## src/rtl/tdm_demux3_pkg.sv

```systemverilog
// Shared types, slot constants and helpers for the 3-channel TDM demultiplexer.
// Defining TDM_DEMUX3_PARITY_EN adds a trailing even-parity bit to every channel word.
package tdm_demux3_pkg;

    typedef enum logic {
        HUNT = 1'b0,
        RUN  = 1'b1
    } state_t;

    localparam logic [1:0] SLOT_CH0 = 2'b00;
    localparam logic [1:0] SLOT_CH1 = 2'b01;
    localparam logic [1:0] SLOT_CH2 = 2'b10;

`ifdef TDM_DEMUX3_PARITY_EN
    localparam int unsigned PAR_BITS = 1;
`else
    localparam int unsigned PAR_BITS = 0;
`endif

    // Next slot in the 0,1,2 rotation; 3 is never produced.
    function automatic logic [1:0] slot_inc(input logic [1:0] s);
        return (s == SLOT_CH2) ? SLOT_CH0 : s + 2'd1;
    endfunction

endpackage

```

## src/rtl/tdm_demux3_lane.sv

```systemverilog
// One demultiplexer lane: deserializer, bit counter, holding register with
// valid/ready, sticky overflow and (with TDM_DEMUX3_PARITY_EN) a parity check.
module tdm_demux3_lane
    import tdm_demux3_pkg::*;
#(
    parameter int unsigned WIDTH     = 8,
    parameter int unsigned MSB_FIRST = 1
) (
    input  logic             clk,
    input  logic             rst_n,
    input  logic             bit_en,
    input  logic             restart,
    input  logic             din,
    input  logic             rdy,
    input  logic             ovf_clr,
    output logic [WIDTH-1:0] dout,
    output logic             vld,
    output logic             ovf
`ifdef TDM_DEMUX3_PARITY_EN
    ,
    output logic             perr
`endif
);

    localparam int unsigned NBITS = WIDTH + PAR_BITS;
    localparam int unsigned CW    = $clog2(NBITS + 1);

    logic [WIDTH-1:0] sr;
    logic [WIDTH-1:0] sr_base;
    logic [WIDTH-1:0] sr_next;
    logic [WIDTH-1:0] word;
    logic [CW-1:0]    cnt;
    logic [CW-1:0]    cnt_base;
    logic             data_bit;
    logic             complete;
    logic             ovf_set;

    // A restart makes the current bit (if any) the first bit of a fresh word.
    always_comb begin
        cnt_base = restart ? '0 : cnt;
        sr_base  = restart ? '0 : sr;
        if (MSB_FIRST != 0) begin
            sr_next = {sr_base[WIDTH-2:0], din};
        end else begin
            sr_next = {din, sr_base[WIDTH-1:1]};
        end
        data_bit = (cnt_base < CW'(WIDTH));
        complete = bit_en && (cnt_base == CW'(NBITS - 1));
        ovf_set  = complete && vld && !rdy;
`ifdef TDM_DEMUX3_PARITY_EN
        word = sr_base;
`else
        word = sr_next;
`endif
    end

    always_ff @(posedge clk or negedge rst_n) begin
        if (!rst_n) begin
            sr  <= '0;
            cnt <= '0;
        end else if (bit_en) begin
            sr  <= data_bit ? sr_next : sr_base;
            cnt <= complete ? '0 : cnt_base + CW'(1);
        end else if (restart) begin
            sr  <= '0;
            cnt <= '0;
        end
    end

`ifdef TDM_DEMUX3_PARITY_EN
    logic par;
    logic par_base;

    assign par_base = restart ? 1'b0 : par;

    // Running XOR of all word bits; odd total at the parity bit means error.
    always_ff @(posedge clk or negedge rst_n) begin
        if (!rst_n) begin
            par  <= 1'b0;
            perr <= 1'b0;
        end else begin
            if (bit_en) begin
                par <= complete ? 1'b0 : (par_base ^ din);
            end else if (restart) begin
                par <= 1'b0;
            end
            if (complete && !ovf_set) begin
                perr <= par_base ^ din;
            end
        end
    end
`endif

    // Holding register: a completed word is dropped only if the old one is not taken.
    always_ff @(posedge clk or negedge rst_n) begin
        if (!rst_n) begin
            dout <= '0;
            vld  <= 1'b0;
            ovf  <= 1'b0;
        end else begin
            ovf <= (ovf & ~ovf_clr) | ovf_set;
            if (complete && !ovf_set) begin
                dout <= word;
                vld  <= 1'b1;
            end else if (vld && rdy) begin
                vld <= 1'b0;
            end
        end
    end

endmodule

```

## src/rtl/tdm_demux3.sv

```systemverilog
// 1:3 bit-interleaved TDM demultiplexer: frame-alignment FSM and slot counter
// steering bits into three deserializing lanes. TDM_DEMUX3_PARITY_EN adds perr.
module tdm_demux3
    import tdm_demux3_pkg::*;
#(
    parameter int unsigned WIDTH     = 8,
    parameter int unsigned MSB_FIRST = 1
) (
    input  logic             clk,
    input  logic             rst_n,
    input  logic             din,
    input  logic             din_valid,
    input  logic             frame_sync,
    output logic [1:0]       slot,
    output logic             locked,
    output logic [WIDTH-1:0] dout0,
    output logic [WIDTH-1:0] dout1,
    output logic [WIDTH-1:0] dout2,
    output logic             vld0,
    output logic             vld1,
    output logic             vld2,
    input  logic             rdy0,
    input  logic             rdy1,
    input  logic             rdy2,
    output logic [2:0]       ovf,
    input  logic             ovf_clr
`ifdef TDM_DEMUX3_PARITY_EN
    ,
    output logic [2:0]       perr
`endif
);

    state_t     state;
    logic       sync;
    logic [2:0] lane_en;

    assign sync = din_valid & frame_sync;

    // A qualified sync always lands in channel 0 regardless of the current slot.
    always_comb begin
        lane_en = 3'b000;
        if (sync) begin
            lane_en = 3'b001;
        end else if (din_valid && state == RUN) begin
            case (slot)
                SLOT_CH0: lane_en = 3'b001;
                SLOT_CH1: lane_en = 3'b010;
                SLOT_CH2: lane_en = 3'b100;
                default:  lane_en = 3'b000;
            endcase
        end
    end

    always_ff @(posedge clk or negedge rst_n) begin
        if (!rst_n) begin
            state  <= HUNT;
            slot   <= SLOT_CH0;
            locked <= 1'b0;
        end else if (sync) begin
            state  <= RUN;
            slot   <= SLOT_CH1;
            locked <= 1'b1;
        end else if (din_valid && state == RUN) begin
            slot <= slot_inc(slot);
        end
    end

    tdm_demux3_lane #(.WIDTH(WIDTH), .MSB_FIRST(MSB_FIRST)) u_lane0 (
        .clk     (clk),
        .rst_n   (rst_n),
        .bit_en  (lane_en[0]),
        .restart (sync),
        .din     (din),
        .rdy     (rdy0),
        .ovf_clr (ovf_clr),
        .dout    (dout0),
        .vld     (vld0),
        .ovf     (ovf[0])
`ifdef TDM_DEMUX3_PARITY_EN
        ,
        .perr    (perr[0])
`endif
    );

    tdm_demux3_lane #(.WIDTH(WIDTH), .MSB_FIRST(MSB_FIRST)) u_lane1 (
        .clk     (clk),
        .rst_n   (rst_n),
        .bit_en  (lane_en[1]),
        .restart (sync),
        .din     (din),
        .rdy     (rdy1),
        .ovf_clr (ovf_clr),
        .dout    (dout1),
        .vld     (vld1),
        .ovf     (ovf[1])
`ifdef TDM_DEMUX3_PARITY_EN
        ,
        .perr    (perr[1])
`endif
    );

    tdm_demux3_lane #(.WIDTH(WIDTH), .MSB_FIRST(MSB_FIRST)) u_lane2 (
        .clk     (clk),
        .rst_n   (rst_n),
        .bit_en  (lane_en[2]),
        .restart (sync),
        .din     (din),
        .rdy     (rdy2),
        .ovf_clr (ovf_clr),
        .dout    (dout2),
        .vld     (vld2),
        .ovf     (ovf[2])
`ifdef TDM_DEMUX3_PARITY_EN
        ,
        .perr    (perr[2])
`endif
    );

endmodule
```

## config.mk

```make
export PLATFORM = asap7
export DESIGN_NAME = tdm_demux3
export DESIGN_NICKNAME = d
export VERILOG_FILES = /design/src/rtl/tdm_demux3_pkg.sv /design/src/rtl/tdm_demux3_lane.sv /design/src/rtl/tdm_demux3.sv
export SDC_FILE = /design/constraint.sdc
export NUM_CORES = 1
export LEC_CHECK = 0
export BUFFER_PORTS_ARGS = -buffer_cell BUFx3_ASAP7_75t_R
export CAP_MARGIN = 20
export CORE_ASPECT_RATIO = 0.5
export CORE_MARGIN = 1.2
export CORE_UTILIZATION = 34
export CORNER = WC
export DETAILED_ROUTE_END_ITERATION = 7
export PLACE_DENSITY = 0.64
export REMOVE_ABC_BUFFERS = 1
export SLEW_MARGIN = 5
export SYNTH_ARGS = -nofsm -noshare
export SYNTH_HDL_FRONTEND = slang
export SYNTH_HIERARCHICAL = 1
export SYNTH_MINIMUM_KEEP_SIZE = 0
export SYNTH_SLANG_ARGS = --single-unit
```

## constraint.sdc

```tcl
# times in ps, capacitances in fF
create_clock -name clk -period 1300 [get_ports clk]
set_input_delay 130 -clock clk [delete_from_list [all_inputs] [get_ports clk]]
set_output_delay 130 -clock clk [all_outputs]
set_load 5 [all_outputs]
```

## asap7_excerpts/config.mk

```make
# From asap7/config.mk (excerpt)
# The design's config.mk overrides what is set with ?=.
export DONT_USE_CELLS          = *x1p*_ASAP7* *xp*_ASAP7*
export DONT_USE_CELLS          += SDF* ICG*
export PLACE_DENSITY ?= 0.60
export MIN_ROUTING_LAYER       ?= M2
export MIN_CLK_ROUTING_LAYER   ?= M4
export MAX_ROUTING_LAYER       ?= M7
```

## asap7_excerpts/tech.lef

```lef
# From asap7/lef/asap7_tech_1x_201209.lef (excerpt)
LAYER M1
  TYPE ROUTING ;
  DIRECTION VERTICAL ;
  PITCH 0.036 ;
  WIDTH 0.018 ;
END M1
LAYER M2
  TYPE ROUTING ;
  DIRECTION HORIZONTAL ;
  WIDTH 0.018 ;
  PITCH 0.045 0.036 ;
END M2
LAYER M3
  TYPE ROUTING ;
  DIRECTION VERTICAL ;
  PITCH 0.036 ;
  WIDTH 0.018 ;
END M3
LAYER M4
  TYPE ROUTING ;
  DIRECTION HORIZONTAL ;
  PITCH 0.048 ;
  WIDTH 0.024 ;
END M4
LAYER M5
  TYPE ROUTING ;
  DIRECTION VERTICAL ;
  PITCH 0.048 ;
  WIDTH 0.024 ;
END M5
LAYER M6
  TYPE ROUTING ;
  DIRECTION HORIZONTAL ;
  PITCH 0.064 ;
  WIDTH 0.032 ;
END M6
LAYER M7
  TYPE ROUTING ;
  DIRECTION VERTICAL ;
  PITCH 0.064 ;
  WIDTH 0.032 ;
  TYPE ROUTING ;
  DIRECTION VERTICAL ;
END M7
# From asap7/lef/asap7sc7p5t_28_R_1x_220121a.lef (excerpt)
SITE asap7sc7p5t
  CLASS CORE ;
  SIZE 0.054 BY 0.270 ;
END asap7sc7p5t
```

## asap7_excerpts/setRC.tcl

```tcl
# From asap7/setRC.tcl (excerpt)
# Resistance in kohm and capacitance in fF, per um of wire. Final timing uses extracted values instead.
set_layer_rc -layer M2 -resistance 4.62311E-02 -capacitance 1.84542E-01
set_layer_rc -layer M3 -resistance 3.63251E-02 -capacitance 1.53955E-01
set_layer_rc -layer M4 -resistance 2.03083E-02 -capacitance 1.89434E-01
set_layer_rc -layer M5 -resistance 1.93005E-02 -capacitance 1.71593E-01
set_layer_rc -layer M6 -resistance 1.18619E-02 -capacitance 1.76146E-01
set_layer_rc -layer M7 -resistance 1.25311E-02 -capacitance 1.47030E-01
set_wire_rc -signal -resistance 3.23151E-02 -capacitance 1.73323E-01
set_wire_rc -clock -resistance 5.13971E-02 -capacitance 1.44549E-01
```

## asap7_excerpts/cells.lib

```liberty
/* Parts of the Liberty data used for synthesis and timing (excerpt, values as in the source).
   Cells: for some kinds of gate, the type with the most total area after synthesis (run 1). It also
   covers part of the worst setup path after synthesis (run 1). Some of that path's arcs have their
   delay table, with only the index points near the path's slews and loads. Further tables are
   examples, with their first few index points only. All files have the units and conditions of the
   first. Everything else is left out. */
/* asap7/lib/NLDM/asap7sc7p5t_INVBUF_RVT_SS_nldm_220122.lib.gz */
library (asap7sc7p5t_INVBUF_RVT_SS_nldm_211120) {
  delay_model : table_lookup;
  capacitive_load_unit (1,ff);
  leakage_power_unit : "1pW";
  time_unit : "1ps";
  voltage_unit : "1V";
  input_threshold_pct_fall : 50;
  input_threshold_pct_rise : 50;
  nom_temperature : 100;
  nom_voltage : 0.63;
  output_threshold_pct_fall : 50;
  output_threshold_pct_rise : 50;
  slew_lower_threshold_pct_fall : 10;
  slew_lower_threshold_pct_rise : 10;
  slew_upper_threshold_pct_fall : 90;
  slew_upper_threshold_pct_rise : 90;
  operating_conditions (PVT_0P63V_100C) {
    process : 1;
    temperature : 100;
    voltage : 0.63;
  }
  lu_table_template (delay_template_7x7_x1) {
    variable_1 : input_net_transition;
    variable_2 : total_output_net_capacitance;
  }
  power_lut_template (power_template_7x7_x1) {
    variable_1 : input_transition_time;
    variable_2 : total_output_net_capacitance;
  }
  cell (BUFx3_ASAP7_75t_R) {
    area : 0.08748;
    pin (Y) {
      direction : output;
      function : "A";
      timing () {
        related_pin : "A";
        timing_sense : positive_unate;
        timing_type : combinational;
        cell_fall (delay_template_7x7_x1) {
          index_1 ("20, 40, 80");
          index_2 ("5.76, 11.52");
          values ( \
            "39.1304, 49.1311", \
            "46.0787, 56.0753", \
            "57.2445, 67.4644" \
          );
        }
      }
    }
    pin (A) {
      direction : input;
      capacitance : 0.587707;
      rise_capacitance : 0.587656;
      fall_capacitance : 0.587707;
    }
  }
  cell (INVx1_ASAP7_75t_R) {
    area : 0.04374;
    leakage_power () {
      value : 707.158;
    }
    pin (Y) {
      direction : output;
      function : "!A";
      timing () {
        related_pin : "A";
        timing_sense : negative_unate;
        timing_type : combinational;
        cell_rise (delay_template_7x7_x1) {
          index_1 ("5, 10");
          index_2 ("0.72, 1.44");
          values ( \
            "9.93603, 14.6233", \
            "11.7055, 16.4251" \
          );
        }
      }
      internal_power () {
        related_pin : "A";
        rise_power (power_template_7x7_x1) {
          index_1 ("5, 10");
          index_2 ("0.72, 1.44");
          values ( \
            "0.0958784, 0.0973585", \
            "0.0931376, 0.0952473" \
          );
        }
      }
    }
    pin (A) {
      direction : input;
      capacitance : 0.578766;
      rise_capacitance : 0.578766;
      fall_capacitance : 0.578112;
    }
  }
}
/* asap7/lib/NLDM/asap7sc7p5t_OA_RVT_SS_nldm_211120.lib.gz */
library (asap7sc7p5t_OA_RVT_SS_nldm_211120) {
  lu_table_template (delay_template_7x7_x1) {
    variable_1 : input_net_transition;
    variable_2 : total_output_net_capacitance;
  }
  cell (OA21x2_ASAP7_75t_R) {
    area : 0.10206;
    pin (Y) {
      direction : output;
      function : "(A1 * B) + (A2 * B)";
      timing () {
        related_pin : "A2";
        timing_sense : positive_unate;
        timing_type : combinational;
        cell_rise (delay_template_7x7_x1) {
          index_1 ("80, 160");
          index_2 ("1.44, 2.88");
          values ( \
            "50.5105, 56.3339", \
            "64.0367, 69.9439" \
          );
        }
      }
    }
    pin (A1) {
      direction : input;
      capacitance : 0.513005;
      rise_capacitance : 0.508331;
      fall_capacitance : 0.513005;
    }
    pin (A2) {
      direction : input;
      capacitance : 0.542924;
      rise_capacitance : 0.542924;
      fall_capacitance : 0.542145;
    }
    pin (B) {
      direction : input;
      capacitance : 0.531608;
      rise_capacitance : 0.531608;
      fall_capacitance : 0.525547;
    }
  }
  cell (OAI21x1_ASAP7_75t_R) {
    area : 0.11664;
    leakage_power () {
      value : 1909.21;
    }
    pin (Y) {
      direction : output;
      function : "(!A1 * !A2) + (!B)";
    }
    pin (A1) {
      direction : input;
      capacitance : 1.02824;
      rise_capacitance : 1.02824;
      fall_capacitance : 1.01848;
    }
    pin (A2) {
      direction : input;
      capacitance : 0.874367;
      rise_capacitance : 0.874367;
      fall_capacitance : 0.872499;
    }
    pin (B) {
      direction : input;
      capacitance : 1.16756;
      rise_capacitance : 1.16664;
      fall_capacitance : 1.16756;
    }
  }
}
/* asap7/lib/NLDM/asap7sc7p5t_SEQ_RVT_SS_nldm_220123.lib */
library (asap7sc7p5t_SEQ_RVT_SS_nldm_220123) {
  power_lut_template (passive_power_template_7x1) {
    variable_1 : input_transition_time;
  }
  cell (DFFASRHQNx1_ASAP7_75t_R) {
    area : 0.37908;
    leakage_power () {
      value : 4004.39;
    }
    pin (QN) {
      direction : output;
      function : "IQN";
    }
    pin (CLK) {
      direction : input;
      capacitance : 0.433982;
      rise_capacitance : 0.433982;
      fall_capacitance : 0.433396;
      internal_power () {
        when : "(!D * !RESETN * !SETN * !QN)";
        rise_power (passive_power_template_7x1) {
          index_1 ("5, 10, 20");
          values ( \
            "0.212268, 0.210696, 0.208206" \
          );
        }
      }
    }
    pin (D) {
      direction : input;
      capacitance : 0.527811;
      rise_capacitance : 0.527811;
      fall_capacitance : 0.521693;
    }
    pin (RESETN) {
      direction : input;
      capacitance : 0.704025;
      rise_capacitance : 0.704025;
      fall_capacitance : 0.701066;
    }
    pin (SETN) {
      direction : input;
      capacitance : 1.02641;
      rise_capacitance : 1.02641;
      fall_capacitance : 1.0259;
    }
    ff (IQN,IQNN) {
      clear : "!SETN";
      clocked_on : "CLK";
      next_state : "!D";
      preset : "!RESETN";
    }
  }
}
/* asap7/lib/NLDM/asap7sc7p5t_SIMPLE_RVT_SS_nldm_211120.lib.gz */
library (asap7sc7p5t_SIMPLE_RVT_SS_nldm_211120) {
  lu_table_template (delay_template_7x7_x1) {
    variable_1 : input_net_transition;
    variable_2 : total_output_net_capacitance;
  }
  cell (AND3x4_ASAP7_75t_R) {
    area : 0.20412;
    pin (Y) {
      direction : output;
      function : "(A * B * C)";
      timing () {
        related_pin : "C";
        timing_sense : positive_unate;
        timing_type : combinational;
        cell_rise (delay_template_7x7_x1) {
          index_1 ("10, 20");
          index_2 ("2.88, 5.76, 11.52");
          values ( \
            "41.7022, 48.2762, 59.2694", \
            "44.1928, 50.754, 61.7617" \
          );
        }
      }
    }
    pin (A) {
      direction : input;
      capacitance : 0.929651;
      rise_capacitance : 0.929185;
      fall_capacitance : 0.929651;
    }
    pin (B) {
      direction : input;
      capacitance : 0.88764;
      rise_capacitance : 0.88764;
      fall_capacitance : 0.854746;
    }
    pin (C) {
      direction : input;
      capacitance : 0.919501;
      rise_capacitance : 0.919501;
      fall_capacitance : 0.884543;
    }
  }
  cell (NAND2x2_ASAP7_75t_R) {
    area : 0.1458;
    pin (Y) {
      direction : output;
      function : "(!A) + (!B)";
      timing () {
        related_pin : "A";
        timing_sense : negative_unate;
        timing_type : combinational;
        cell_fall (delay_template_7x7_x1) {
          index_1 ("40, 80");
          index_2 ("2.88, 5.76");
          values ( \
            "22.2711, 29.5477", \
            "28.4405, 37.457" \
          );
        }
      }
    }
    pin (A) {
      direction : input;
      capacitance : 1.79122;
      rise_capacitance : 1.79122;
      fall_capacitance : 1.73033;
    }
    pin (B) {
      direction : input;
      capacitance : 1.91095;
      rise_capacitance : 1.91095;
      fall_capacitance : 1.90864;
    }
  }
  cell (NOR3x1_ASAP7_75t_R) {
    area : 0.16038;
    pin (Y) {
      direction : output;
      function : "(!A * !B * !C)";
      timing () {
        related_pin : "A";
        timing_sense : negative_unate;
        timing_type : combinational;
        cell_rise (delay_template_7x7_x1) {
          index_1 ("20, 40");
          index_2 ("2.88, 5.76, 11.52");
          values ( \
            "31.8136, 50.4361, 87.2315", \
            "37.4939, 56.0092, 92.7643" \
          );
        }
      }
    }
    pin (A) {
      direction : input;
      capacitance : 1.23665;
      rise_capacitance : 1.23665;
      fall_capacitance : 1.23195;
    }
    pin (B) {
      direction : input;
      capacitance : 1.19875;
      rise_capacitance : 1.16281;
      fall_capacitance : 1.19875;
    }
    pin (C) {
      direction : input;
      capacitance : 1.15363;
      rise_capacitance : 1.11065;
      fall_capacitance : 1.15363;
    }
  }
  cell (OR5x1_ASAP7_75t_R) {
    area : 0.11664;
    leakage_power () {
      value : 872.959;
    }
    pin (Y) {
      direction : output;
      function : "(A) + (B) + (C) + (D) + (E)";
    }
    pin (A) {
      direction : input;
      capacitance : 0.483058;
      rise_capacitance : 0.483058;
      fall_capacitance : 0.480976;
    }
    pin (B) {
      direction : input;
      capacitance : 0.434739;
      rise_capacitance : 0.428503;
      fall_capacitance : 0.434739;
    }
    pin (C) {
      direction : input;
      capacitance : 0.433194;
      rise_capacitance : 0.425076;
      fall_capacitance : 0.433194;
    }
    pin (D) {
      direction : input;
      capacitance : 0.434474;
      rise_capacitance : 0.424912;
      fall_capacitance : 0.434474;
    }
    pin (E) {
      direction : input;
      capacitance : 0.47167;
      rise_capacitance : 0.461119;
      fall_capacitance : 0.47167;
    }
  }
}
```

Word level (Yosys, flattened, before mapping)
Index checks and enable logic that the tools add are counted.
{"block": "op_classes", "add_sub_neg": 4, "magnitude_cmp": 3, "n_eq_ne": 5, "muxes": 30, "bitwise_logic": 8, "n_reduce_logical": 27}
{"cell": "two-way mux 8 bit", "count": 9}
{"cell": "two-way mux 4 bit", "count": 9}
{"cell": "logical AND 1 bit", "count": 16}
{"cell": "adder 4 x 1 -> 4 bit (second input constant)", "count": 3}
{"cell": "equality test 4 x 3 -> 1 bit (second input constant)", "count": 3}
{"cell": "less-than comparator 4 bit (second input constant)", "count": 3}
{"cell": "case mux 3 bit (3 select lines)", "count": 1}
{"cell": "nonzero test 2 bit", "count": 4}
{"cell": "zero test 1 bit", "count": 6}
{"cell": "two-way mux 1 bit", "count": 6}
{"cell": "two-way mux 2 bit", "count": 3}
{"cell": "two-way mux 3 bit", "count": 2}
{"cell": "bitwise AND 1 bit", "count": 4}
{"cell": "bitwise OR 1 bit", "count": 3}
{"cell": "adder 2 x 1 -> 2 bit (second input constant)", "count": 1}
{"cell": "equality test 2 x 1 -> 1 bit (second input constant)", "count": 1}
{"cell": "equality test 2 bit (second input constant)", "count": 1}
{"cell": "zero test 2 bit", "count": 1}
{"cell": "inverter 1 bit", "count": 1}
{"block": "word_totals", "regBits": 69, "input_bits": 9, "output_inout_bits": 33, "word_cells": 94}

Logic depth before layout (Yosys ltp)
Gate-level depths: netlist (run 1).
{"block": "depth", "depth_word": 10, "mapped_depth": 8}

Cells and area by module
The synthesis (run 1) kept the hierarchy.
{"mod": "tdm_demux3_lane", "n_inst": 3, "cells_per_inst": 101, "area_per_inst_um2": 15.017, "seq_area_each_um2": 7.961}
{"mod": "tdm_demux3", "n_inst": 1, "cells_per_inst": 20, "area_per_inst_um2": 2.814, "seq_area_each_um2": 1.137}

Least setup slack after synthesis (run 1)
No wires, ideal clock.
{"block": "synth_timing", "kind": "in2reg", "startpoint": "input port frame_sync", "endpoint": "register u_lane2.dout[0]", "setup_time_ps": 34.9, "t_arrival_ps": 417.0, "setup_slack_ps": 848.1, "stages": 7, "n_path_buf": 1, "cell_sequence": "INVx1 -> AND3x4 -> AND3x2 -> NAND2x2 -> BUFx3 -> NOR3x1 -> OA21x2"}
{"block": "synth_via", "elab_cells_between_ends": 9, "classes_between": "1 x eq/ne; 2 x mux; 1 x bitwise; 5 x reduce/logical"}
{"element": "from (decl)", "line_no": "tdm_demux3.sv:13", "rtl": "input logic frame_sync,"}
{"element": "bitwise AND 1 bit *", "line_no": "tdm_demux3.sv:37", "rtl": "assign sync = din_valid & frame_sync;"}
{"element": "two-way mux 3 bit *", "line_no": "tdm_demux3.sv:42", "rtl": "if (sync) begin"}
{"element": "via lane_en[2]", "line_no": "tdm_demux3.sv:35", "rtl": "logic [2:0] lane_en;"}
{"element": "logical AND 1 bit *", "line_no": "tdm_demux3_lane.sv:48", "rtl": "complete = bit_en && (cnt_base == CW'(NBITS - 1));"}
{"element": "logical AND 1 bit (2 in series)", "line_no": "tdm_demux3_lane.sv:49", "rtl": "ovf_set = complete && vld && !rdy;"}
{"element": "zero test 1 bit", "line_no": "tdm_demux3_lane.sv:102", "rtl": "if (complete && !ovf_set) begin"}
{"element": "logical AND 1 bit *", "line_no": "tdm_demux3_lane.sv:102"}
{"element": "to (signal assigned)", "line_no": "tdm_demux3_lane.sv:103", "rtl": "dout <= word;"}
{"element": "to (decl)", "line_no": "tdm_demux3_lane.sv:16", "rtl": "output logic [WIDTH-1:0] dout,"}
The timed path passes the listed nets; every way through them passes the cells marked *.
A chain may end at the register's enable or synchronous reset.

Cells and area after synthesis (run 1), for the excerpt's cell types
{"lib_cell": "DFFASRHQNx1", "count": 66, "area_um2": 25.019}
{"lib_cell": "INVx1", "count": 68, "area_um2": 2.974}
{"lib_cell": "OAI21x1", "count": 22, "area_um2": 2.566}
{"lib_cell": "OR5x1", "count": 18, "area_um2": 2.100}
{"lib_cell": "OA21x2", "count": 6, "area_um2": 0.612}
{"lib_cell": "NOR3x1", "count": 3, "area_um2": 0.481}
{"lib_cell": "NAND2x2", "count": 3, "area_um2": 0.437}
{"lib_cell": "BUFx3", "count": 3, "area_um2": 0.262}
{"lib_cell": "AND3x4", "count": 1, "area_um2": 0.204}
{"lib_cell": "types not in the excerpt (24)", "count": 133, "area_um2": 13.209}
{"lib_cell": "all cells", "count": 323, "area_um2": 47.866}

Worst setup path after synthesis (run 1), arc by arc
No wires, ideal clock.
{"block": "synth_launch", "kind": "in2reg", "port_arrival_ps": 130.0}
{"lib_cell": "INVx1", "pins": "A->Y", "edges": "fall->rise", "input_slew_ps": 0.0, "load_fF": 0.92, "cell_delay_ps": 9.5, "t_out_ps": 139.5}
{"lib_cell": "AND3x4", "pins": "C->Y", "edges": "rise->rise", "input_slew_ps": 16.4, "load_fF": 1.46, "cell_delay_ps": 40.1, "t_out_ps": 179.5}
{"lib_cell": "AND3x2", "pins": "C->Y", "edges": "rise->rise", "input_slew_ps": 17.5, "load_fF": 4.28, "cell_delay_ps": 56.3, "t_out_ps": 235.8}
{"lib_cell": "NAND2x2", "pins": "A->Y", "edges": "rise->fall", "input_slew_ps": 43.8, "load_fF": 4.79, "cell_delay_ps": 27.8, "t_out_ps": 263.6}
{"lib_cell": "BUFx3", "pins": "A->Y", "edges": "fall->fall", "input_slew_ps": 38.8, "load_fF": 6.19, "cell_delay_ps": 46.4, "t_out_ps": 310.0}
{"lib_cell": "NOR3x1", "pins": "A->Y", "edges": "fall->rise", "input_slew_ps": 28.1, "load_fF": 6.33, "cell_delay_ps": 56.3, "t_out_ps": 366.3}
{"lib_cell": "OA21x2", "pins": "A2->Y", "edges": "rise->rise", "input_slew_ps": 102.7, "load_fF": 0.53, "cell_delay_ps": 50.6, "t_out_ps": 417.0}
{"block": "synth_capture", "t_arrival_ps": 417.0, "t_required_ps": 1265.1, "setup_slack_ps": 848.1}

==> results of run 1 <==
[critical path, delay by kind of cell, from the launching register on]
family	cells	cell delay, ps
AO/OA/AOI/OAI	1	55
flip-flops	1	111
AND/OR/NAND/NOR	4	240
buffers and inverters	1	26
[layout make-up]
type / count / area (um^2) / share of cell area (%)
Sequential cell: 66 / 25.0 / 45.0
Multi-Input combinational cell: 153 / 17.1 / 30.7
Timing Repair Buffer: 42 / 3.66 / 6.58
Inverter: 70 / 3.13 / 5.64
Tie cell: 66 / 2.89 / 5.19
Clock buffer: 16 / 2.07 / 3.72
Tap cell: 60 / 1.75 / 3.15
[cells in the mapped netlist (4+ instances only)]
library cell,count
DFFASRHQNx1,66
AO21x1,6
BUFx2,24
OR4x2,6
NAND2x1,18
TIEHIx1,4
OR5x1,18
OAI21x1,22
INVx1,68
OR4x1,9
AND3x1,9
OA211x2,21
OA21x2,6
NOR2x1,9
[where the power goes]
group          internal (mW)  switching, mW
combinational         0.0132         0.0167
clock                 0.0228         0.0155
sequential            0.0453        0.00595
total                 0.0814         0.0381
[cell families after synthesis]
group | after synthesis
xor+xnor | 3
flops | 66
buf+inv | 100
compound gates | 63
simple gates | 87
other cells | 4
[flip-flops by register name, summed over array words and instances (netlist names), 2 cells and up]
register	count
u_lane2/dout	8
u_lane2/cnt	4
u_lane1/sr	7
u_lane2/sr	7
u_lane0/sr	7
slot	2
u_lane0/cnt	4
u_lane1/dout	8
u_lane1/cnt	4
u_lane0/dout	8
[routing by layer]
layer  GRT usage (%)  up-vias
M6                 0        0
M7                 0        -
M4              1.73       41
M3              9.34      125
M5              2.01        0
M2              11.1     1768
M1                 -     1167
[per-stage QoR]
| step | util [%] | worst slack [ps] | area (um^2) | cells | power [mW] |
|---|---|---|---|---|---|
| after floorplan | - | 845 | 48.1 | 355 | 0.0743 |
| after global placement | 39.6 | 775 | 53.5 | 457 | 0.0826 |
| after CTS | 41.1 | 832 | 55.6 | 473 | 0.121 |
| final | 41.1 | 832 | 55.6 | 473 | 0.120 |
| after detailed placement | 39.6 | 767 | 53.5 | 457 | 0.0829 |
| after global routing | 41.1 | 818 | 55.6 | 473 | 0.125 |
[worst max-delay path by stage]
stage | start | to | slack [ps] | cells after the start
detailed placement | din_valid | u_lane0/dout[0] | 767 | 6
floorplan | din_valid | u_lane0/dout[0] | 845 | 5
global placement | din_valid | u_lane0/dout[0] | 775 | 6
finish | locked | u_lane2/dout[0] | 832 | 6
global route | locked | u_lane2/dout[0] | 818 | 6
CTS | locked | u_lane2/dout[0] | 832 | 6
==> impl_metrics.py, run 1 <==
metrics = {
    "worst_setup_path": {
        "critPathSlowestCell": "DFFASRHQNx1",
        "reg2reg_to": "u_lane2/dout[0]",
        "crit_chain": "INVx5 > AND3x4 > AND3x2 > NAND2x2 > NOR3x1 > OA21x2",
        "critPathRequiredTime_ps": 1360,
        "r2r-start": "locked",
        "slowest_delay_ps": 111,
        "crit_path_end_kind": "flip-flop",
        "reg2regPathDepth": 6,
        "startpoint_type": "flip-flop",
        "path_class": "reg2reg",
        "r2r_slack_ps": 832,
        "arrival_ps": 528,
        "cp_max_fo": 24,
    },
    "die": {
        "core_um2": 135,
        "die_area_um2": 207,
        "start_util_pct": 35.4,
        "die_w_um": 19.2,
        "die_height_um": 10.8,
        "num_io_pins": 42,
        "rows": 30,
    },
    "sta": {
        "max_freq_ghz": 2.14,
        "maxSlewViolCount": 0,
        "tns_ps": 0,
        "period_minus_slack_ps": 468,
        "fin_crit_sh_pct": 36.0,
        "setup_violations": 0,
        "rsz0062_at_grt": "false",
        "finalClockSkew_ps": 5.00,
        "hold-worst-slack_ps": 49.0,
        "max-slew-margin-rel_pct": 19.8,
        "tightestPinTransition_ps": 257,
        "hold_viol_final": 0,
    },
    "clocking": {
        "root_buffer": "BUFx4",
        "holdBufCountCts": 0,
        "cts_setup_buffers": 0,
        "clkTransAtPathRegs_ps": 31,
        "clk_latency_ps": 89,
        "clockBufferDepth": 2,
        "htreeDepth": 3,
        "cts_made_buffers": 9,
        "clkSinkCount": 66,
        "cts_resized": 0,
        "cts_tree": "built",
    },
    "synthesis": {
        "synth_comb_area_leader": "simple AND/OR/NAND/NOR gates",
        "ys.flop_type": "DFFASRHQNx1",
        "yosys.area_share.adder_pct": 0,
        "seq_area_frac_synth_pct": 52.3,
        "yosys.area.top_type": "DFFASRHQNx1",
        "synth-compound-area-share_pct": 15.8,
        "ys_warn_count": 35,
        "ys_ff_latch": 66,
        "synth_cell_type_count": 33,
        "synth-async-reset-ratio_pct": 100,
        "synthesis.area_um2": 47.9,
        "synth-xor-area-share_pct": 1.01,
        "synthTopCellsByArea": "DFFASRHQNx1, INVx1, OAI21x1",
        "netlist_instances": 323,
        "avgSynthCellArea_um2": 0.148,
        "synth_top_area_share_pct": 52.3,
        "synth-simple-area-share_pct": 18.9,
    },
    "global_routing": {
        "grt_max_degree": 38,
        "grt_pass1_wl_um": 1310,
        "track_usage_pct": 4.92,
        "grt_pass1_vias": 2779,
        "overflow": 0,
    },
    "detailed_routing": {
        "drc_errors": 0,
        "wl_per_cell_um": 1.70,
        "m2_length_um": 332,
        "dr.max_layer_used": "M5",
        "wl_m3_um": 381,
        "routed_via_density": 6.56,
        "first_pass_iters": 2,
        "vias": 3101,
        "drtIter0Drc": 113,
        "ant_nets": 0,
        "drt-total-wl_um": 802,
        "dr_wl_m4_um": 47,
    },
    "layout": {
        "diodes": 0,
        "fill_cells": 690,
        "fin_nets": 417,
        "final_common_cell": "INVx1",
        "final_cell_mix": "INVx1, DFFASRHQNx1, TIEHIx1, BUFx3, OAI21x1",
        "drive_gt1_share_pct": 26.9,
        "area_growth_pct": 16.2,
    },
    "outcome": {
        "status": "finished clean",
    },
    "place": {
        "io_buffers": 41,
        "place_congestion": 0.515,
        "hpwl_um": 565,
    },
    "power": {
        "cellPowerDensity_mw_per_mm2": 2160,
        "irDropWorstVdd_v": 0.000942,
        "p_leak_nw": 545,
    },
    "worst_hold_path": {
        "holdPathStages": 2,
        "hp-start": "rdy0",
        "min_path_type": "in2reg",
        "hold_end": "u_lane0/vld",
    },
    "run": {
        "max_cap_violations": 0,
    },
}
No activity file was read; power rests on OpenSTA's default activity.
==> run 2, diff against run 1 <==
- clock period: 1300 -> 450 ps (I/O delays scaled with it)
==> impl_metrics.py, run 2 (synthesis gave the netlist of run 1 again) <==
metrics = {
    "detailed_routing": {
        "dr_wl_m4_um": 53,
        "dr.max_layer_used": "M5",
        "first_pass_iters": 4,
        "wl_per_cell_um": 1.72,
        "ant_nets": 0,
        "drt-total-wl_um": 849,
        "m2_length_um": 350,
        "drc_errors": 0,
        "drtIter0Drc": 86,
        "vias": 3221,
        "wl_m3_um": 410,
        "routed_via_density": 6.52,
    },
    "place": {
        "dp_cells": 467,
        "hpwl_um": 608,
        "place_congestion": 0.540,
        "io_buffers": 41,
    },
    "worst_setup_path": {
        "crit_chain": "INVx5 > AND4x1 > OR2x2 > NAND2x2 > NOR3x1 > OA21x2",
        "slowest_delay_ps": 112,
        "crit_path_end_kind": "flip-flop",
        "critPathRequiredTime_ps": 514,
        "startpoint_type": "flip-flop",
        "path_class": "reg2reg",
        "arrival_ps": 496,
        "cp_max_fo": 21,
        "critPathSlowestCell": "DFFASRHQNx1",
    },
    "sta": {
        "tightestPinTransition_ps": 195,
        "finalClockSkew_ps": 6.19,
        "hold_viol_final": 0,
        "period_minus_slack_ps": 432,
        "fin_crit_sh_pct": 96.0,
        "maxSlewViolCount": 0,
        "max_freq_ghz": 2.31,
        "tns_ps": 0,
        "rsz0062_at_grt": "false",
        "max-slew-margin-rel_pct": 38.9,
        "setup_violations": 0,
    },
    "clocking": {
        "cts_tree": "built",
        "cts_made_buffers": 9,
        "clkSinkCount": 66,
        "clk_latency_ps": 90,
        "clkTransAtPathRegs_ps": 33,
        "cts_setup_buffers": 0,
        "holdBufCountCts": 11,
        "root_buffer": "BUFx4",
        "clockBufferDepth": 2,
        "htreeDepth": 3,
        "cts_resized": 0,
    },
    "layout": {
        "drive_gt1_share_pct": 30.4,
        "top_regs": "u_lane0/dout x8, u_lane1/dout x8, u_lane2/dout x8",
        "diodes": 0,
        "final_common_cell": "INVx1",
        "instances_no_fill": 494,
        "fin_nets": 438,
        "final_cell_mix": "INVx1, DFFASRHQNx1, TIEHIx1, BUFx3, OAI21x1",
        "area_growth_pct": 19.3,
    },
    "power": {
        "power_mw": 0.346,
        "irDropWorstVdd_v": 0.00268,
        "p_leak_nw": 571,
        "cellPowerDensity_mw_per_mm2": 6060,
    },
    "global_routing": {
        "grt_pass1_vias": 2941,
        "overflow": 0,
        "grt_max_degree": 41,
        "track_usage_pct": 5.20,
        "grt_pass1_wl_um": 1380,
    },
    "run": {
        "max_cap_violations": 0,
    },
    "die": {
        "start_util_pct": 35.4,
        "core_um2": 135,
        "die_area_um2": 207,
        "die_w_um": 19.2,
        "die_height_um": 10.8,
        "rows": 30,
        "num_io_pins": 42,
    },
    "outcome": {
        "status": "finished clean",
    },
    "worst_hold_path": {
        "min_path_type": "in2async",
    },
}
[run 2: cell count changes in the layout (fill, tap and decap cells not counted)]
cell    change
BUFx6f      +1
INVx3       +1
BUFx10      +2
BUFx8       -4
BUFx3       +2
INVx5       +1
BUFx2      +18
[run 2: path summary, 6_finish.rpt]
kind                                      start              end  slack (ps)  cells after the start
worst max register to register           locked  u_lane0/dout[1]          18                      6
worst max-delay path                     locked  u_lane0/dout[1]          18                      6
min in group clk                           rdy2      u_lane2/ovf           5                      4
max in group asynchronous                 rst_n    u_lane1/sr[0]         302                      3
worst min-delay path                      rst_n  u_lane1/dout[3]         0.5                      2
worst min register to register  u_lane1/dout[5]  u_lane1/dout[5]          82                      1
[run 2: worst max-delay path: cells and delay by family (launching register included)]
| kind | cells | cell delay (ps) |
|---|---|---|
| AND/OR/NAND/NOR | 4 | 210 |
| flip-flops | 1 | 112 |
| AO/OA/AOI/OAI | 1 | 55 |
| buffers and inverters | 1 | 25 |
[run 2: area by class of cell]
class,count,area [um^2]
fill,667,78.0
sequential,66,25.0
multi-input combinational,153,17.1
timing repair buffer,63,5.29
inverter,70,3.13
tie,66,2.89
clock buffer,14,1.78
tap,60,1.75
clock inverter,2,0.175
[run 2: per-stage QoR]
step | hold WS, ps | util, % | cell area, um^2 | setup WS, ps
3_5_place_dp | 61.9 | 40.2 | 54.4 | 19.3
3_3_place_gp | 61.4 | 40.2 | 54.4 | 22.8
2_1_floorplan | 16.8 | - | 48.1 | 6.35
4_1_cts | 2.54 | 42.3 | 57.1 | 17.1
5_1_grt | 0.691 | 42.3 | 57.1 | 1.33
6_report | 0.514 | 42.3 | 57.1 | 17.8
[run 2: metal layers]
layer	vias up	global-route usage (%)
M5	0	1.93
M3	166	9.95
M4	39	1.73
M1	1209	-
M2	1807	11.9
M6	0	0
M7	-	0
[run 2: where the power goes]
group,switching [mW],internal (mW),total (mW)
Clock,0.0484,0.0592,0.108
Sequential,0.0178,0.131,0.149
Combinational,0.0489,0.0404,0.0897
Total,0.115,0.230,0.346
==> run 3, diff against run 2 <==
- ABC_AREA: default -> 1
- CORE_UTILIZATION: 34 -> 48
- PLACE_DENSITY: 0.64 -> 0.8
==> impl_metrics.py, run 3 <==
metrics = {
    "synthesis": {
        "seq_area_frac_synth_pct": 48.7,
        "synthesis.area_um2": 51.4,
        "yosysMostFrequentCell": "DFFASRHQNx1",
        "synth_commonest_cells": "DFFASRHQNx1, INVx1, NOR2x1",
        "yosys.area.top_type": "DFFASRHQNx1",
        "ys_warn_count": 35,
        "synth_top_area_share_pct": 48.7,
        "synth-async-reset-ratio_pct": 100,
        "ys_ff_latch": 66,
        "ys.flop_type": "DFFASRHQNx1",
        "synthTopCellsByArea": "DFFASRHQNx1, NAND2x2, NAND3x1",
        "avgSynthCellArea_um2": 0.157,
        "netlist_instances": 328,
        "synth_cell_type_count": 22,
    },
    "layout": {
        "diodes": 0,
        "final_core_util_pct": 60.5,
        "fin_nets": 467,
        "top_regs": "u_lane0/dout x8, u_lane1/dout x8, u_lane2/dout x8",
        "multi_input_area_um2": 23.5,
        "drive_gt1_share_pct": 33.3,
        "seqCellArea_um2": 25.0,
        "area_growth_pct": 20.5,
        "final_cell_mix": "DFFASRHQNx1, TIEHIx1, BUFx3, INVx1, NOR2x1",
        "final_cell_area_um2": 61.9,
        "fill_cells": 521,
    },
    "global_routing": {
        "grt_pass1_vias": 3068,
        "overflow": 0,
        "track_usage_pct": 6.47,
        "grt_max_degree": 40,
        "grt_pass1_wl_um": 1400,
    },
    "sta": {
        "period_minus_slack_ps": 430,
        "hold-worst-slack_ps": 7.20,
        "finalClockSkew_ps": 6.27,
        "fin_crit_sh_pct": 95.6,
        "hold_viol_final": 0,
        "rsz0062_at_grt": "false",
        "setup_violations": 0,
        "maxSlewViolCount": 0,
        "max-slew-margin-rel_pct": 45.5,
        "max_freq_ghz": 2.32,
        "tns_ps": 0,
        "tightestPinTransition_ps": 175,
    },
    "run": {
        "max_cap_violations": 0,
    },
    "die": {
        "die_height_um": 9.72,
        "rows": 26,
        "die_area_um2": 165,
        "core_um2": 102,
        "die_w_um": 17.0,
        "num_io_pins": 42,
        "start_util_pct": 50.2,
    },
    "clocking": {
        "clk_latency_ps": 93,
        "holdBufCountCts": 8,
        "root_buffer": "BUFx4",
        "clockBufferDepth": 2,
        "clkSinkCount": 66,
        "htreeDepth": 3,
        "cts_tree": "built",
        "cts_resized": 0,
        "clkTransAtPathRegs_ps": 37,
        "cts_setup_buffers": 0,
        "cts_made_buffers": 9,
    },
    "detailed_routing": {
        "ant_nets": 0,
        "routed_via_density": 6.17,
        "first_pass_iters": 3,
        "vias": 3177,
        "drt-total-wl_um": 800,
        "drc_errors": 0,
        "drtIter0Drc": 56,
        "wl_per_cell_um": 1.55,
    },
    "worst_setup_path": {
        "crit_path_end_kind": "flip-flop",
        "startpoint_type": "flip-flop",
        "arrival_ps": 495,
        "critPathRequiredTime_ps": 514,
        "path_class": "reg2reg",
        "cp_max_fo": 10,
    },
    "worst_hold_path": {
        "min_path_type": "in2async",
    },
    "outcome": {
        "status": "finished clean",
    },
    "place": {
        "hpwl_um": 597,
        "place_congestion": 0.544,
        "io_buffers": 41,
        "place_area_um2": 59.8,
    },
    "power": {
        "power_mw": 0.278,
        "cellPowerDensity_mw_per_mm2": 4490,
        "irDropWorstVdd_v": 0.00157,
        "p_leak_nw": 677,
    },
}
==> run 3: routing by layer <==
metal | routed length (um) | GRT usage (%) | share of wire [%] | vias to the layer above
M4 | 62 | 2.61 | 7.8 | 42
M5 | 31 | 2.34 | 3.9 | 2
M2 | 305 | 13.9 | 38 | 1791
M6 | 0 | 0 | 0 | 0
M7 | 0 | 0 | 0 | -
M1 | - | - | - | 1225
M3 | 400 | 12.8 | 50 | 117
==> run 3: through the flow <==
| stage | setup slack [ps] | std cells |
|---|---|---|
| after global routing | 1.33 | 515 |
| after global placement | 30.6 | 491 |
| after floorplan | -18.6 | 387 |
| after detailed placement | 25.5 | 491 |
| after CTS | 18.5 | 515 |
| final | 19.7 | 515 |
==> run 3: worst max-delay path, cell delays in order, from the launching register on <==
cell	delay, ps
DFFASRHQNx1	125
INVx3	23
NOR2x1	19
NAND2x1	30
NOR2x1	28
OAI21x1	30
INVx4	32
NAND2x2	54
OAI21x1	34
NAND2x2	23
==> run 3: cell families (layout without fill, tap and decap cells) <==
| logic type | after synthesis | after routing | share of synthesized area (%) |
|---|---|---|---|
| and+or+nand+nor | 137 | 137 | 30.6 |
| AOI/OAI and AO/OA | 66 | 66 | 14.2 |
| DFF | 66 | 66 | 48.7 |
| buffers and inverters | 52 | 125 | 5.22 |
| other | 4 | 66 | 0.341 |
| xor gates and xnor gates | 3 | 3 | 0.936 |
==> run 3: worst paths after layout <==
check / from / end / slack (ps) / cells after the start
worst max-delay path: slot[1] / u_lane1/dout[1] / 20 / 9
worst min-delay path: rst_n / u_lane0/cnt[1] / 7 / 3
worst max register to register: slot[1] / u_lane1/dout[1] / 20 / 9
worst min register to register: u_lane2/ovf / u_lane2/ovf / 85 / 1
max in group asynchronous: rst_n / u_lane2/dout[4] / 379 / 3
min in group clk: din_valid / slot[0] / 13 / 4
==> run 3: final cells by class <==
cell class | count | area share [%]
flip-flops and latches | 66 | 40.4
multi-input cells | 206 | 37.9
repair buffers | 60 | 8.10
tie cells | 66 | 4.66
inverters | 49 | 3.91
well taps | 52 | 2.45
clock buffers | 9 | 1.48
clock inverters | 7 | 1.06
==> run 3: where the power goes <==
group | internal [mW] | total (mW) | switching, mW | leakage (nW)
registers | 0.103 | 0.111 | 0.00798 | 125
clock network | 0.0352 | 0.0905 | 0.0553 | 25.8
logic | 0.0296 | 0.0771 | 0.0469 | 526
total | 0.167 | 0.278 | 0.110 | 677
